<file path="src/rtl/riscv_pkg.sv">
// riscv_pkg: shared core definitions.
//   XLEN                - integer register width.
//   MDU_MAX_OUTSTANDING - multiply/divide ops that may be in flight at once.
//   wb_req_t            - one register-file write request {ena, addr, data}.
package riscv_pkg;

  localparam int unsigned XLEN                = 32;
  localparam int unsigned MDU_MAX_OUTSTANDING = 4;

  typedef struct packed {
    logic            ena;
    logic [4:0]      addr;
    logic [XLEN-1:0] data;
  } wb_req_t;

endpackage

</file>
<file path="src/rtl/wb_scoreboard.sv">
// wb_scoreboard: one bit per architectural register, set while an MDU op
// targeting it is in flight.
//   clk_i, rstn_i           - clock, asynchronous active-low reset.
//   set_ena_i / set_rd_i    - MDU op issued to set_rd_i.
//   clr_ena_i / clr_rd_i    - MDU result for clr_rd_i is written this cycle.
//   rs1/rs2/rd_addr_i       - registers of the instruction in decode.
//   hazard_o                - decode touches a register still in flight.
//   sb_o                    - current scoreboard (bit 0 always 0).
module wb_scoreboard (
  input  logic        clk_i,
  input  logic        rstn_i,
  input  logic        set_ena_i,
  input  logic [4:0]  set_rd_i,
  input  logic        clr_ena_i,
  input  logic [4:0]  clr_rd_i,
  input  logic [4:0]  rs1_addr_i,
  input  logic [4:0]  rs2_addr_i,
  input  logic [4:0]  rd_addr_i,
  output logic        hazard_o,
  output logic [31:0] sb_o
);

  logic [31:1] sb_q;
  logic [31:0] sb_d;
  logic [31:0] clr_mask;
  logic [31:0] live;

  assign sb_o     = {sb_q, 1'b0};
  assign clr_mask = clr_ena_i ? (32'd1 << clr_rd_i) : '0;

  // Set is applied after clear so a reissue to the register being retired
  // keeps it marked busy.
  always_comb begin
    sb_d = {sb_q, 1'b0};
    sb_d = sb_d & ~clr_mask;
    if (set_ena_i && (set_rd_i != 5'd0)) sb_d[set_rd_i] = 1'b1;
    sb_d[0] = 1'b0;
  end

  always_ff @(posedge clk_i or negedge rstn_i) begin
    if (!rstn_i) sb_q <= '0;
    else         sb_q <= sb_d[31:1];
  end

  // The register being written this cycle is not a hazard: the register
  // file writes on negedge, so decode already sees the new value.
  // Bit 0 of live is always 0, which covers the x0 case for free.
  assign live     = {sb_q, 1'b0} & ~clr_mask;
  assign hazard_o = live[rs1_addr_i] | live[rs2_addr_i] | live[rd_addr_i];

endmodule

</file>
<file path="src/rtl/wb_port_arbiter.sv">
// wb_port_arbiter: shares the register-file write port between the in-order
// writeback stage and out-of-order MDU results, and stalls decode on
// hazards against MDU destinations still in flight.
//   clk_i, rstn_i                          - clock, async active-low reset.
//   wb_wr_ena_i/wb_rd_addr_i/wb_rd_data_i  - WB write request.
//   wb_stall_o                             - WB lost the port, retry.
//   issue_valid_i/issue_rd_i/issue_ready_o - MDU op issue handshake.
//   mdu_valid_i/mdu_rd_i/mdu_data_i/mdu_ready_o - MDU result handshake.
//   rs1D/rs2D/rdD_addr_i, sb_stall_o       - decode hazard check.
//   rf_wr_ena_o/rf_wr_addr_o/rf_wr_data_o  - register-file write port.
module wb_port_arbiter
  import riscv_pkg::*;
#(
  parameter int unsigned MAX_WAIT        = 4,
  parameter int unsigned MAX_OUTSTANDING = MDU_MAX_OUTSTANDING
) (
  input  logic            clk_i,
  input  logic            rstn_i,
  input  logic            wb_wr_ena_i,
  input  logic [4:0]      wb_rd_addr_i,
  input  logic [XLEN-1:0] wb_rd_data_i,
  output logic            wb_stall_o,
  input  logic            issue_valid_i,
  input  logic [4:0]      issue_rd_i,
  output logic            issue_ready_o,
  input  logic            mdu_valid_i,
  input  logic [4:0]      mdu_rd_i,
  input  logic [XLEN-1:0] mdu_data_i,
  output logic            mdu_ready_o,
  input  logic [4:0]      rs1D_addr_i,
  input  logic [4:0]      rs2D_addr_i,
  input  logic [4:0]      rdD_addr_i,
  output logic            sb_stall_o,
  output logic            rf_wr_ena_o,
  output logic [4:0]      rf_wr_addr_o,
  output logic [XLEN-1:0] rf_wr_data_o
);

  localparam int unsigned WAIT_W = $clog2(MAX_WAIT + 1);
  localparam int unsigned PEND_W = $clog2(MAX_OUTSTANDING + 1);

  wb_req_t           hold_q;       // ena doubles as the buffer-valid flag
  wb_req_t           port_req;
  logic [WAIT_W-1:0] wait_cnt;
  logic [PEND_W-1:0] pending_cnt;
  logic              wb_busy;
  logic              mdu_grant;
  logic              mdu_accept;
  logic              issue_acc;
  logic [31:0]       sb_vec;

  assign wb_busy       = wb_wr_ena_i && (wb_rd_addr_i != 5'd0);
  assign mdu_grant     = hold_q.ena && (!wb_busy || (wait_cnt == WAIT_W'(MAX_WAIT)));
  assign mdu_ready_o   = !hold_q.ena || mdu_grant;
  assign mdu_accept    = mdu_valid_i && mdu_ready_o;
  assign issue_ready_o = pending_cnt < PEND_W'(MAX_OUTSTANDING);
  assign issue_acc     = issue_valid_i && issue_ready_o;
  assign wb_stall_o    = mdu_grant && wb_busy;

  always_comb begin
    port_req = '0;
    if (mdu_grant) begin
      port_req.ena  = hold_q.addr != 5'd0;
      port_req.addr = hold_q.addr;
      port_req.data = hold_q.data;
    end else begin
      port_req.ena  = wb_busy;
      port_req.addr = wb_rd_addr_i;
      port_req.data = wb_rd_data_i;
    end
  end

  assign rf_wr_ena_o  = port_req.ena;
  assign rf_wr_addr_o = port_req.addr;
  assign rf_wr_data_o = port_req.data;

  // Capture has priority over drain: a new result may land in the same
  // edge the old one is granted, so back-to-back results see no bubble.
  always_ff @(posedge clk_i or negedge rstn_i) begin
    if (!rstn_i) begin
      hold_q <= '0;
    end else if (mdu_accept) begin
      hold_q.ena  <= 1'b1;
      hold_q.addr <= mdu_rd_i;
      hold_q.data <= mdu_data_i;
    end else if (mdu_grant) begin
      hold_q.ena <= 1'b0;
    end
  end

  always_ff @(posedge clk_i or negedge rstn_i) begin
    if (!rstn_i) begin
      wait_cnt <= '0;
    end else if (!hold_q.ena || mdu_grant) begin
      wait_cnt <= '0;
    end else if (wait_cnt != WAIT_W'(MAX_WAIT)) begin
      wait_cnt <= wait_cnt + WAIT_W'(1);
    end
  end

  always_ff @(posedge clk_i or negedge rstn_i) begin
    if (!rstn_i) begin
      pending_cnt <= '0;
    end else begin
      case ({issue_acc, mdu_grant})
        2'b10:   pending_cnt <= pending_cnt + PEND_W'(1);
        2'b01:   pending_cnt <= pending_cnt - PEND_W'(1);
        default: pending_cnt <= pending_cnt;
      endcase
    end
  end

  wb_scoreboard u_sb (
    .clk_i      (clk_i),
    .rstn_i     (rstn_i),
    .set_ena_i  (issue_acc),
    .set_rd_i   (issue_rd_i),
    .clr_ena_i  (mdu_grant),
    .clr_rd_i   (hold_q.addr),
    .rs1_addr_i (rs1D_addr_i),
    .rs2_addr_i (rs2D_addr_i),
    .rd_addr_i  (rdD_addr_i),
    .hazard_o   (sb_stall_o),
    .sb_o       (sb_vec)
  );

  a_issue_when_full: assert property (@(posedge clk_i) disable iff (!rstn_i)
    !(issue_valid_i && !issue_ready_o))
    else $error("MDU issue while %0d ops already outstanding", MAX_OUTSTANDING);

  a_orphan_result: assert property (@(posedge clk_i) disable iff (!rstn_i)
    (mdu_grant && (hold_q.addr != 5'd0)) |-> sb_vec[hold_q.addr])
    else $error("MDU result for x%0d with no scoreboard entry", hold_q.addr);

endmodule

</file>
<file path="config.mk">
export PLATFORM = asap7
export DESIGN_NAME = wb_port_arbiter
export DESIGN_NICKNAME = d
export VERILOG_FILES = /design/src/rtl/riscv_pkg.sv /design/src/rtl/wb_scoreboard.sv /design/src/rtl/wb_port_arbiter.sv
export SDC_FILE = /design/constraint.sdc
export NUM_CORES = 1
export LEC_CHECK = 0
export ABC_AREA = 1
export BUFFER_PORTS_ARGS = -buffer_cell BUFx2_ASAP7_75t_R
export CAP_MARGIN = 20
export CORE_AREA = 1 1 12.7 12.9
export CORNER = TC
export DETAILED_ROUTE_END_ITERATION = 8
export DIE_AREA = 0 0 13.7 13.9
export PLACE_DENSITY = 0.94
export SYNTH_ARGS = -nofsm -noshare
export SYNTH_HDL_FRONTEND = slang
export SYNTH_SLANG_ARGS = --single-unit
</file>
<file path="constraint.sdc">
# times in ps, capacitances in fF
create_clock -name clk_i -period 1100 [get_ports clk_i]
set_input_delay 165 -clock clk_i [delete_from_list [all_inputs] [get_ports clk_i]]
set_output_delay 165 -clock clk_i [all_outputs]
set_load 2 [all_outputs]
</file>
==> out/qor.csv, run 1 <==
metric,value,unit
grt_use_total,11.8,%
area_growth,18.0,%
cpMaxStageDelayCell,INVx3,
diodes,0,
port_buffers,140,
htree_levels,3,
fin_crit,765,ps
multi_input_area,46.7,µm²
fin_nets,926,
clk_pin_slew,21,ps
period_share,69.6,%
setup_viol,0,
hpwl,1410,µm
end_kind,primary output,
outcome,completed,
hold_viol,0,
cellPowerDensity,3360,nW/µm²
die_h,13.9,µm
synth_seq_cells,75,
clockBufferDepth,2,
slew-limit-headroom,12.6,%
ios,141,
rows,43,
cap_viol_max_count,0,
timing.hold.ws,69.7,ps
clk_latency,62,ps
tightest_slew,280,ps
async_flop_share,100,%
rsz0062_at_grt,no,
synth_cell_types,26,
numCtsBuffers,9,
drive_above_1_share,24.6,%
drv_slew,0,
fill_cells,681,
globalplace.congestion,0.565,
route.detailed.drc,0,
ir_drop,1110,µV
root_buffer,BUFx4,
die-area,190,µm²
routed_wl,1840,µm
drtIter0Drc,301,
syn-mean-instance-area,0.125,µm²
drtPass1Iterations,4,
viasPerCell,6.99,
cts_hold_buf,0,
clock_sinks,75,
grt_overflow_total,0,
cp-start-kind,primary input,
slowest_delay,119,ps
vias,6407,
postCtsSetupRepairBufs,0,
coreArea,135,µm²
initial_core_util,59.2,%
ys_seq_area_share,35.5,%
crit_path_frequent_cell,OAI21x1,
cts_tree,done,
crit_required,935,ps
crit_fanout,73,
setup-tns-final,0,ps
cp_cell_sequence,"BUFx2, NOR3x1, AOI21x1, AOI21x1, BUFx3, INVx3, OAI21x1, OAI21x1, NOR2x1, OAI21x1, AOI21x1, OAI21x1, NAND2x1, NAND2x1, BUFx2",
cts_resized,0,
crit_type,in -> out,
cp_data_arrival_time,600,ps
finalClockSkew,3.87,ps
synthCells,639,
grt_max_degree,76,
hp-class,reg -> reg,
synth_warnings,1,
p_leak,60.1,nW
avgRoutedWirePerCell,2.01,µm
regArea,28.4,µm²
syn_area,80.2,µm²
grt_pass1_vias,5960,
grt_pass1_wl,2910,µm
fmaxAchievable,1310,MHz
antenna_left,0,
die_w,13.7,µm
yosys_most_used_dff,DFFASRHQNx1,
fin_util,69.9,%
==> cells in the mapped netlist (3+ instances only) <==
cell type	instances	area [µm²]
AND2x2	32	2.80
NOR2x1	103	9.01
XOR2x2	3	0.481
DFFASRHQNx1	75	28.4
OA21x2	3	0.306
BUFx2	34	2.48
AND3x1	31	2.71
OR2x2	3	0.262
INVx1	35	1.53
OAI21x1	34	3.97
AO21x1	116	10.1
NAND2x1	57	4.99
INVx2	4	0.233
AND5x1	6	0.700
AOI21x1	86	10.0
BUFx3	4	0.350
==> metrics by stage <==
step	power, W	setup WS, ps	instance area [µm²]	cells
after floorplan	0.000240	536	83.4	713
after global placement	0.000268	331	93.2	902
after detailed placement	0.000271	321	93.2	902
after CTS	0.000317	321	94.6	916
after global routing	0.000328	305	94.6	916
final	0.000318	335	94.6	916
==> logic make-up (layout without fill, tap and decap cells) <==
logic type      after synthesis  after routing  synth area share (%)
compound gates              242            242                  31.0
xor+xnor                      4              4                 0.800
simple gates                238            238                  26.5
buf+inv                      79            196                  6.24
other cells                   1             75                0.0545
flops                        75             75                  35.5
==> layer usage <==
layer | wire (µm) | vias up | global-route usage, % | part of all wire, %
M6 | 0 | 0 | 0 | 0
M3 | 923 | 498 | 24.3 | 50
M7 | 0 | - | 0 | 0
M4 | 217 | 141 | 3.30 | 12
M2 | 549 | 3325 | 24.7 | 30
M5 | 152 | 0 | 5.84 | 8.3
M1 | - | 2443 | - | -
==> registers in the layout (all words and copies together) (netlist names) <==
register / flops
pending_cnt: 3
wait_cnt: 3
u_sb.sb_q: 31
hold_q: 38
==> cells in the final DEF (no fill, tap or decap), drive strengths merged <==
cell type,n
NOR3,2
AND4,1
DFFASRHQN,75
XOR2,3
NAND2,57
OAI21,34
BUF,155
AND2,33
OA21,3
INV,41
OR4,2
TIEHI,75
AND3,31
OR2,3
AOI21,86
AOI22,1
AO32,2
XNOR2,1
AO21,116
NOR2,103
AND5,6
==> worst paths after layout <==
check | from | endpoint | slack, ps | cells past startpoint
setup / recovery | wb_rd_addr_i[1] | sb_stall_o | 335 | 15
hold / removal | pending_cnt[1] | pending_cnt[1] | 70 | 1
setup reg to reg | wait_cnt[0] | pending_cnt[2] | 631 | 10
hold reg to reg | pending_cnt[1] | pending_cnt[1] | 70 | 1
max in group asynchronous | rstn_i | hold_q[21] | 884 | 2
min in group asynchronous | rstn_i | hold_q[10] | 133 | 2
==> report_power, final <==
part / internal, W / switching (W) / leakage, nW
clock: 0.0000210 / 0.0000265 / 1.67
sequential: 0.000103 / 0.0000172 / 13.4
combinational: 0.0000612 / 0.0000889 / 45.0
total: 0.000185 / 0.000133 / 60.1
==> worst max-delay path, delay by kind of cell <==
| kind | cells | cell delay [ps] |
|---|---|---|
| AOI/OAI and AO/OA | 7 | 157 |
| buffers and inverters | 4 | 216 |
| and+or+nand+nor | 4 | 57 |
==> cell type report <==
cell class / instances / area share, %
Clock buffer: 12 / 1.34
Multi-Input combinational cell: 484 / 49.4
Sequential cell: 75 / 30.1
Tap cell: 86 / 2.65
Tie cell: 75 / 3.47
Clock inverter: 2 / 0.154
Inverter: 39 / 1.88
Timing Repair Buffer: 143 / 11.1
Power figures use the tool's default switching activity.
==> run 2, diff against run 1 <==
CORE_AREA = 1 1 13.1 13.3   (was 1 1 12.7 12.9)
DIE_AREA = 0 0 14.1 14.3   (was 0 0 13.7 13.9)
PLACE_DENSITY = 0.89   (was 0.94)
clock period = 770 ps   (was 1100 ps; I/O delays follow)
==> run 2 against run 1 <==
Combinational power increased by 43%. Die area grew 5.9%. Non-clock buffer count up 2.
==> out/qor.csv, run 2 (same netlist as run 1, synthesis figures left out) <==
metric,value,unit
outcome,completed,
area_growth,19.2,%
wl_m2,575,µm
antenna_left,0,
diodes,0,
end_kind,primary output,
wl_m3,889,µm
cellPowerDensity,4940,nW/µm²
cap_viol_max_count,0,
fin_nets,928,
die_w,14.1,µm
coreArea,146,µm²
clockBufferDepth,2,
drive_above_1_share,24.9,%
hp-class,reg -> reg,
htree_levels,3,
slew-limit-headroom,17.4,%
initial_core_util,54.8,%
viasPerCell,6.97,
avgRoutedWirePerCell,2.00,µm
die_h,14.3,µm
ios,141,
cpMaxStageDelayCell,DFFASRHQNx1,
port_buffers,140,
die-area,202,µm²
globalplace.congestion,0.583,
hold_viol,0,
cts_hold_buf,0,
clk_pin_slew,24,ps
largest_register_ffs,38,
crit_fanout,18,
vias,6441,
slowest_delay,129,ps
ir_drop,1460,µV
numCtsBuffers,9,
cts_tree,done,
crit_type,reg -> out,
biggestRegsByFlops,"hold_q x38, u_sb.sb_q x31",
finalClockSkew,4.70,ps
grt_max_degree,76,
rsz0062_at_grt,no,
crit_required,655,ps
grt_use_total,11.5,%
hpwl,1420,µm
final_common_cell,BUFx2,
tightest_slew,264,ps
cp_cell_sequence,"INVx1, AND5x1, AOI21x1, NAND2x1, NAND2x1, AOI21x1, OAI21x1, NAND2x1, NAND2x1, NOR2x1, NAND2x1, BUFx2",
route.detailed.drc,0,
grt_pass1_wl,2950,µm
clk_latency,65,ps
cts_resized,0,
final_cell_mix,"BUFx2 (140), AO21x1 (116), NOR2x1 (103)",
setup-tns-final,0,ps
cp_data_arrival_time,527,ps
top_register,hold_q,
m4_length,228,µm
power.total,0.000472,W
postCtsSetupRepairBufs,0,
drv_slew,0,
fin_crit,643,ps
root_buffer,BUFx4,
grt_pass1_vias,5901,
rows,45,
drtPass1Iterations,4,
routed_wl,1850,µm
cp-start-kind,flop,
setup_viol,0,
fmaxAchievable,1560,MHz
period_share,83.5,%
crit_path_frequent_cell,NAND2x1,
p_leak,61.5,nW
clock_sinks,75,
drtIter0Drc,254,
grt_overflow_total,0,
==> run 2: cell count changes in the layout (fill, tap and decap cells not counted) <==
cell	change
BUFx6f	+2
BUFx2	-2
BUFx8	+1
BUFx10	+2
INVx4	+1
INVx3	-2
INVx6	+1
INVx5	+1
==> run 2: final timing paths <==
kind                                  endpoint           start  slack, ps  cells past startpoint
min in group asynchronous            hold_q[8]          rstn_i         90                      2
worst max register to register      hold_q[36]     wait_cnt[0]        369                      9
worst min-delay path            pending_cnt[1]  pending_cnt[1]         67                      1
worst min register to register  pending_cnt[1]  pending_cnt[1]         67                      1
worst max-delay path                sb_stall_o      hold_q[36]        127                     12
max in group asynchronous        u_sb.sb_q[30]          rstn_i        609                      2
==> run 2: power by group <==
part	leakage (nW)	total, W	internal [W]	switching [W]
clock	2.62	0.0000862	0.0000439	0.0000423
sequential	13.4	0.000171	0.000147	0.0000241
combinational	45.4	0.000214	0.0000877	0.000126
total	61.5	0.000472	0.000279	0.000193
==> run 2: stage by stage <==
step	setup slack, ps	utilization (%)	area (µm²)	hold slack, ps	std cells
after floorplan	305	-	83.4	64.0	713
after global placement	147	63.9	93.4	67.3	907
after detailed placement	208	64.0	93.6	67.1	908
after CTS	135	65.3	95.6	66.1	924
after global routing	111	65.3	95.6	63.0	924
final	127	65.3	95.6	66.7	924
==> run 2: worst max-delay path, delay by kind of cell (launching register included) <==
| kind | cells | cell delay, ps |
|---|---|---|
| buf+inv | 2 | 125 |
| compound gates | 3 | 58 |
| flops | 1 | 129 |
| simple gates | 7 | 146 |
==> run 2: routing by layer <==
| metal | vias up | part of all wire [%] | global-route usage, % |
|---|---|---|---|
| M7 | - | 0 | 0 |
| M6 | 0 | 0 | 0 |
| M5 | 2 | 8.5 | 6.00 |
| M4 | 144 | 12 | 3.87 |
| M3 | 477 | 48 | 22.3 |
| M2 | 3369 | 31 | 24.4 |
| M1 | 2449 | - | - |
==> run 2: layout make-up <==
type | instances | area [µm²]
fill | 799 | 50.7
clock buffer | 13 | 1.71
tie | 75 | 3.28
inverter | 39 | 1.78
multi-input combinational | 484 | 46.7
clock inverter | 3 | 0.306
tap | 90 | 2.62
sequential | 75 | 28.4
timing repair buffer | 145 | 10.8
==> run 3, diff against run 2 <==
clock period = 650 ps   (was 770 ps; I/O delays follow)
==> run 3 against run 2 <==
Count of clock-buffer cells in the layout down 2. Power up 16%. Critical path type unchanged. Cell count unchanged. Clock power up 0.5%. Core utilization down 0.31 points. Routed wire length up 0.22%. First-iteration DRC count up 3.1%. Sequential power up 18%. Largest power group unchanged. Non-clock buffer count unchanged. Register-to-register slack worse by 180 ps. Global-route usage down 0.22 points.
==> out/qor.csv, run 3 (same netlist as run 1, synthesis figures left out) <==
metric,value,unit
outcome,completed,
hp-class,in -> reg,
htree_levels,3,
grt_pass1_wl,2920,µm
fill_cells,790,
period_share,91.4,%
antenna_left,0,
top_register,hold_q,
setup_viol,0,
rsz0062_at_grt,no,
rows,45,
die_h,14.3,µm
clockBufferDepth,2,
clock_sinks,75,
placed_cell_area,93.5,µm²
ir_drop,1810,µV
postCtsSetupRepairBufs,0,
area_growth,18.7,%
ios,141,
routed_wl,1860,µm
diodes,0,
grt_use_total,11.3,%
grt_overflow_total,0,
initial_core_util,54.8,%
fin_ws,56.0,ps
tightest_slew,226,ps
final_cell_mix,"BUFx2 (141), AO21x1 (116), NOR2x1 (103)",
design_area,95.1,µm²
end_kind,primary output,
worstSetupStartpoint,hold_q[35],
drtIter0Drc,262,
hold_viol,0,
crit_required,553,ps
cap_viol_max_count,0,
reg2reg_to,pending_cnt[2],
fin_nets,928,
regArea,28.4,µm²
cp-start-kind,flop,
port_buffers,140,
fin_util,65.0,%
globalplace.congestion,0.574,
hpwl,1410,µm
biggestRegsByFlops,"hold_q x38, u_sb.sb_q x31",
slew-limit-headroom,29.2,%
rrSetupSlack,186,ps
drive_above_1_share,24.9,%
worstSetupEndpoint,sb_stall_o,
grt_pass1_vias,5913,
cts_hold_buf,0,
drv_slew,0,
cp_data_arrival_time,497,ps
crit_fanout,15,
dp_slack,103,ps
clk_pin_slew,26,ps
drtPass1Iterations,4,
die-area,202,µm²
crit_type,reg -> out,
worstRegToRegCells,11,
numCtsBuffers,9,
grt_max_degree,73,
root_buffer,BUFx4,
finalNonFillerCells,924,
clk_latency,64,ps
setup-tns-final,0,ps
p_leak,60.6,nW
fmaxAchievable,1680,MHz
place_inst,908,
cellPowerDensity,5730,nW/µm²
multi_input_area,46.7,µm²
final_common_cell,BUFx2,
coreArea,146,µm²
finalClockSkew,4.29,ps
die_w,14.1,µm
avgRoutedWirePerCell,2.01,µm
viasPerCell,7.04,
route.detailed.drc,0,
fin_crit,594,ps
rr_startpoint,wait_cnt[0],
largest_register_ffs,38,
cts_resized,0,
cts_tree,done,
vias,6505,
-- run 3: changes by cell type in the layout (fill, tap and decap cells not counted) --
cell	delta
INVx3	+2
BUFx2	+1
BUFx6f	-1
BUFx10	-3
BUFx3	+1
-- run 3: how the worst min path moves through the flow --
stage | slack, ps | cells after the start | to | start
floorplan | 64 | 1 | pending_cnt[1] | pending_cnt[1]
global placement | 67 | 1 | pending_cnt[1] | pending_cnt[1]
detailed placement | 67 | 1 | pending_cnt[1] | pending_cnt[1]
CTS | 49 | 2 | hold_q[5] | mdu_data_i[5]
global route | 46 | 2 | hold_q[15] | mdu_data_i[15]
finish | 50 | 2 | hold_q[15] | mdu_data_i[15]
-- run 3: metal layers --
metal / track usage, % / wire (µm) / vias up / share of wire [%]
M1: - / - / 2449 / -
M4: 3.35 / 231 / 131 / 12
M5: 5.18 / 131 / 0 / 7.1
M2: 24.2 / 575 / 3404 / 31
M7: 0 / 0 / - / 0
M6: 0 / 0 / 0 / 0
M3: 22.5 / 916 / 521 / 49
-- run 3: report_power, final --
group | internal (W) | total (W) | switching (W)
Sequential | 0.000174 | 0.000202 | 0.0000274
Clock | 0.0000356 | 0.0000866 | 0.0000511
Combinational | 0.000104 | 0.000257 | 0.000153
-- run 3: final cells by class --
type                    count  share of cell area [%]
clock buffers              11                    1.23
repair buffers            145                    11.2
clock inverters             5                   0.475
tie cells                  75                    3.45
well taps                  90                    2.76
inverters                  39                    1.87
flip-flops and latches     75                    29.9
multi-input cells         484                    49.1
-- run 3: stage by stage --
stage	total power [W]	hold slack, ps
3_3_place_gp	0.000455	67.4
3_5_place_dp	0.000459	67.5
2_1_floorplan	0.000407	64.0
5_1_grt	0.000561	46.3
6_report	0.000545	50.0
4_1_cts	0.000542	49.1
-- run 3: worst max-delay path: stages (launching register included) --
cell and delay [ps]:
DFFASRHQNx1 109, INVx1 77, OR4x1 60, NOR2x1 16, NAND2x1 19, NAND2x1 30
AOI21x1 14, OAI21x1 19, NAND2x1 12, NAND2x1 15, NAND2x1 12, NOR2x1 14
NAND2x1 9, BUFx2 21
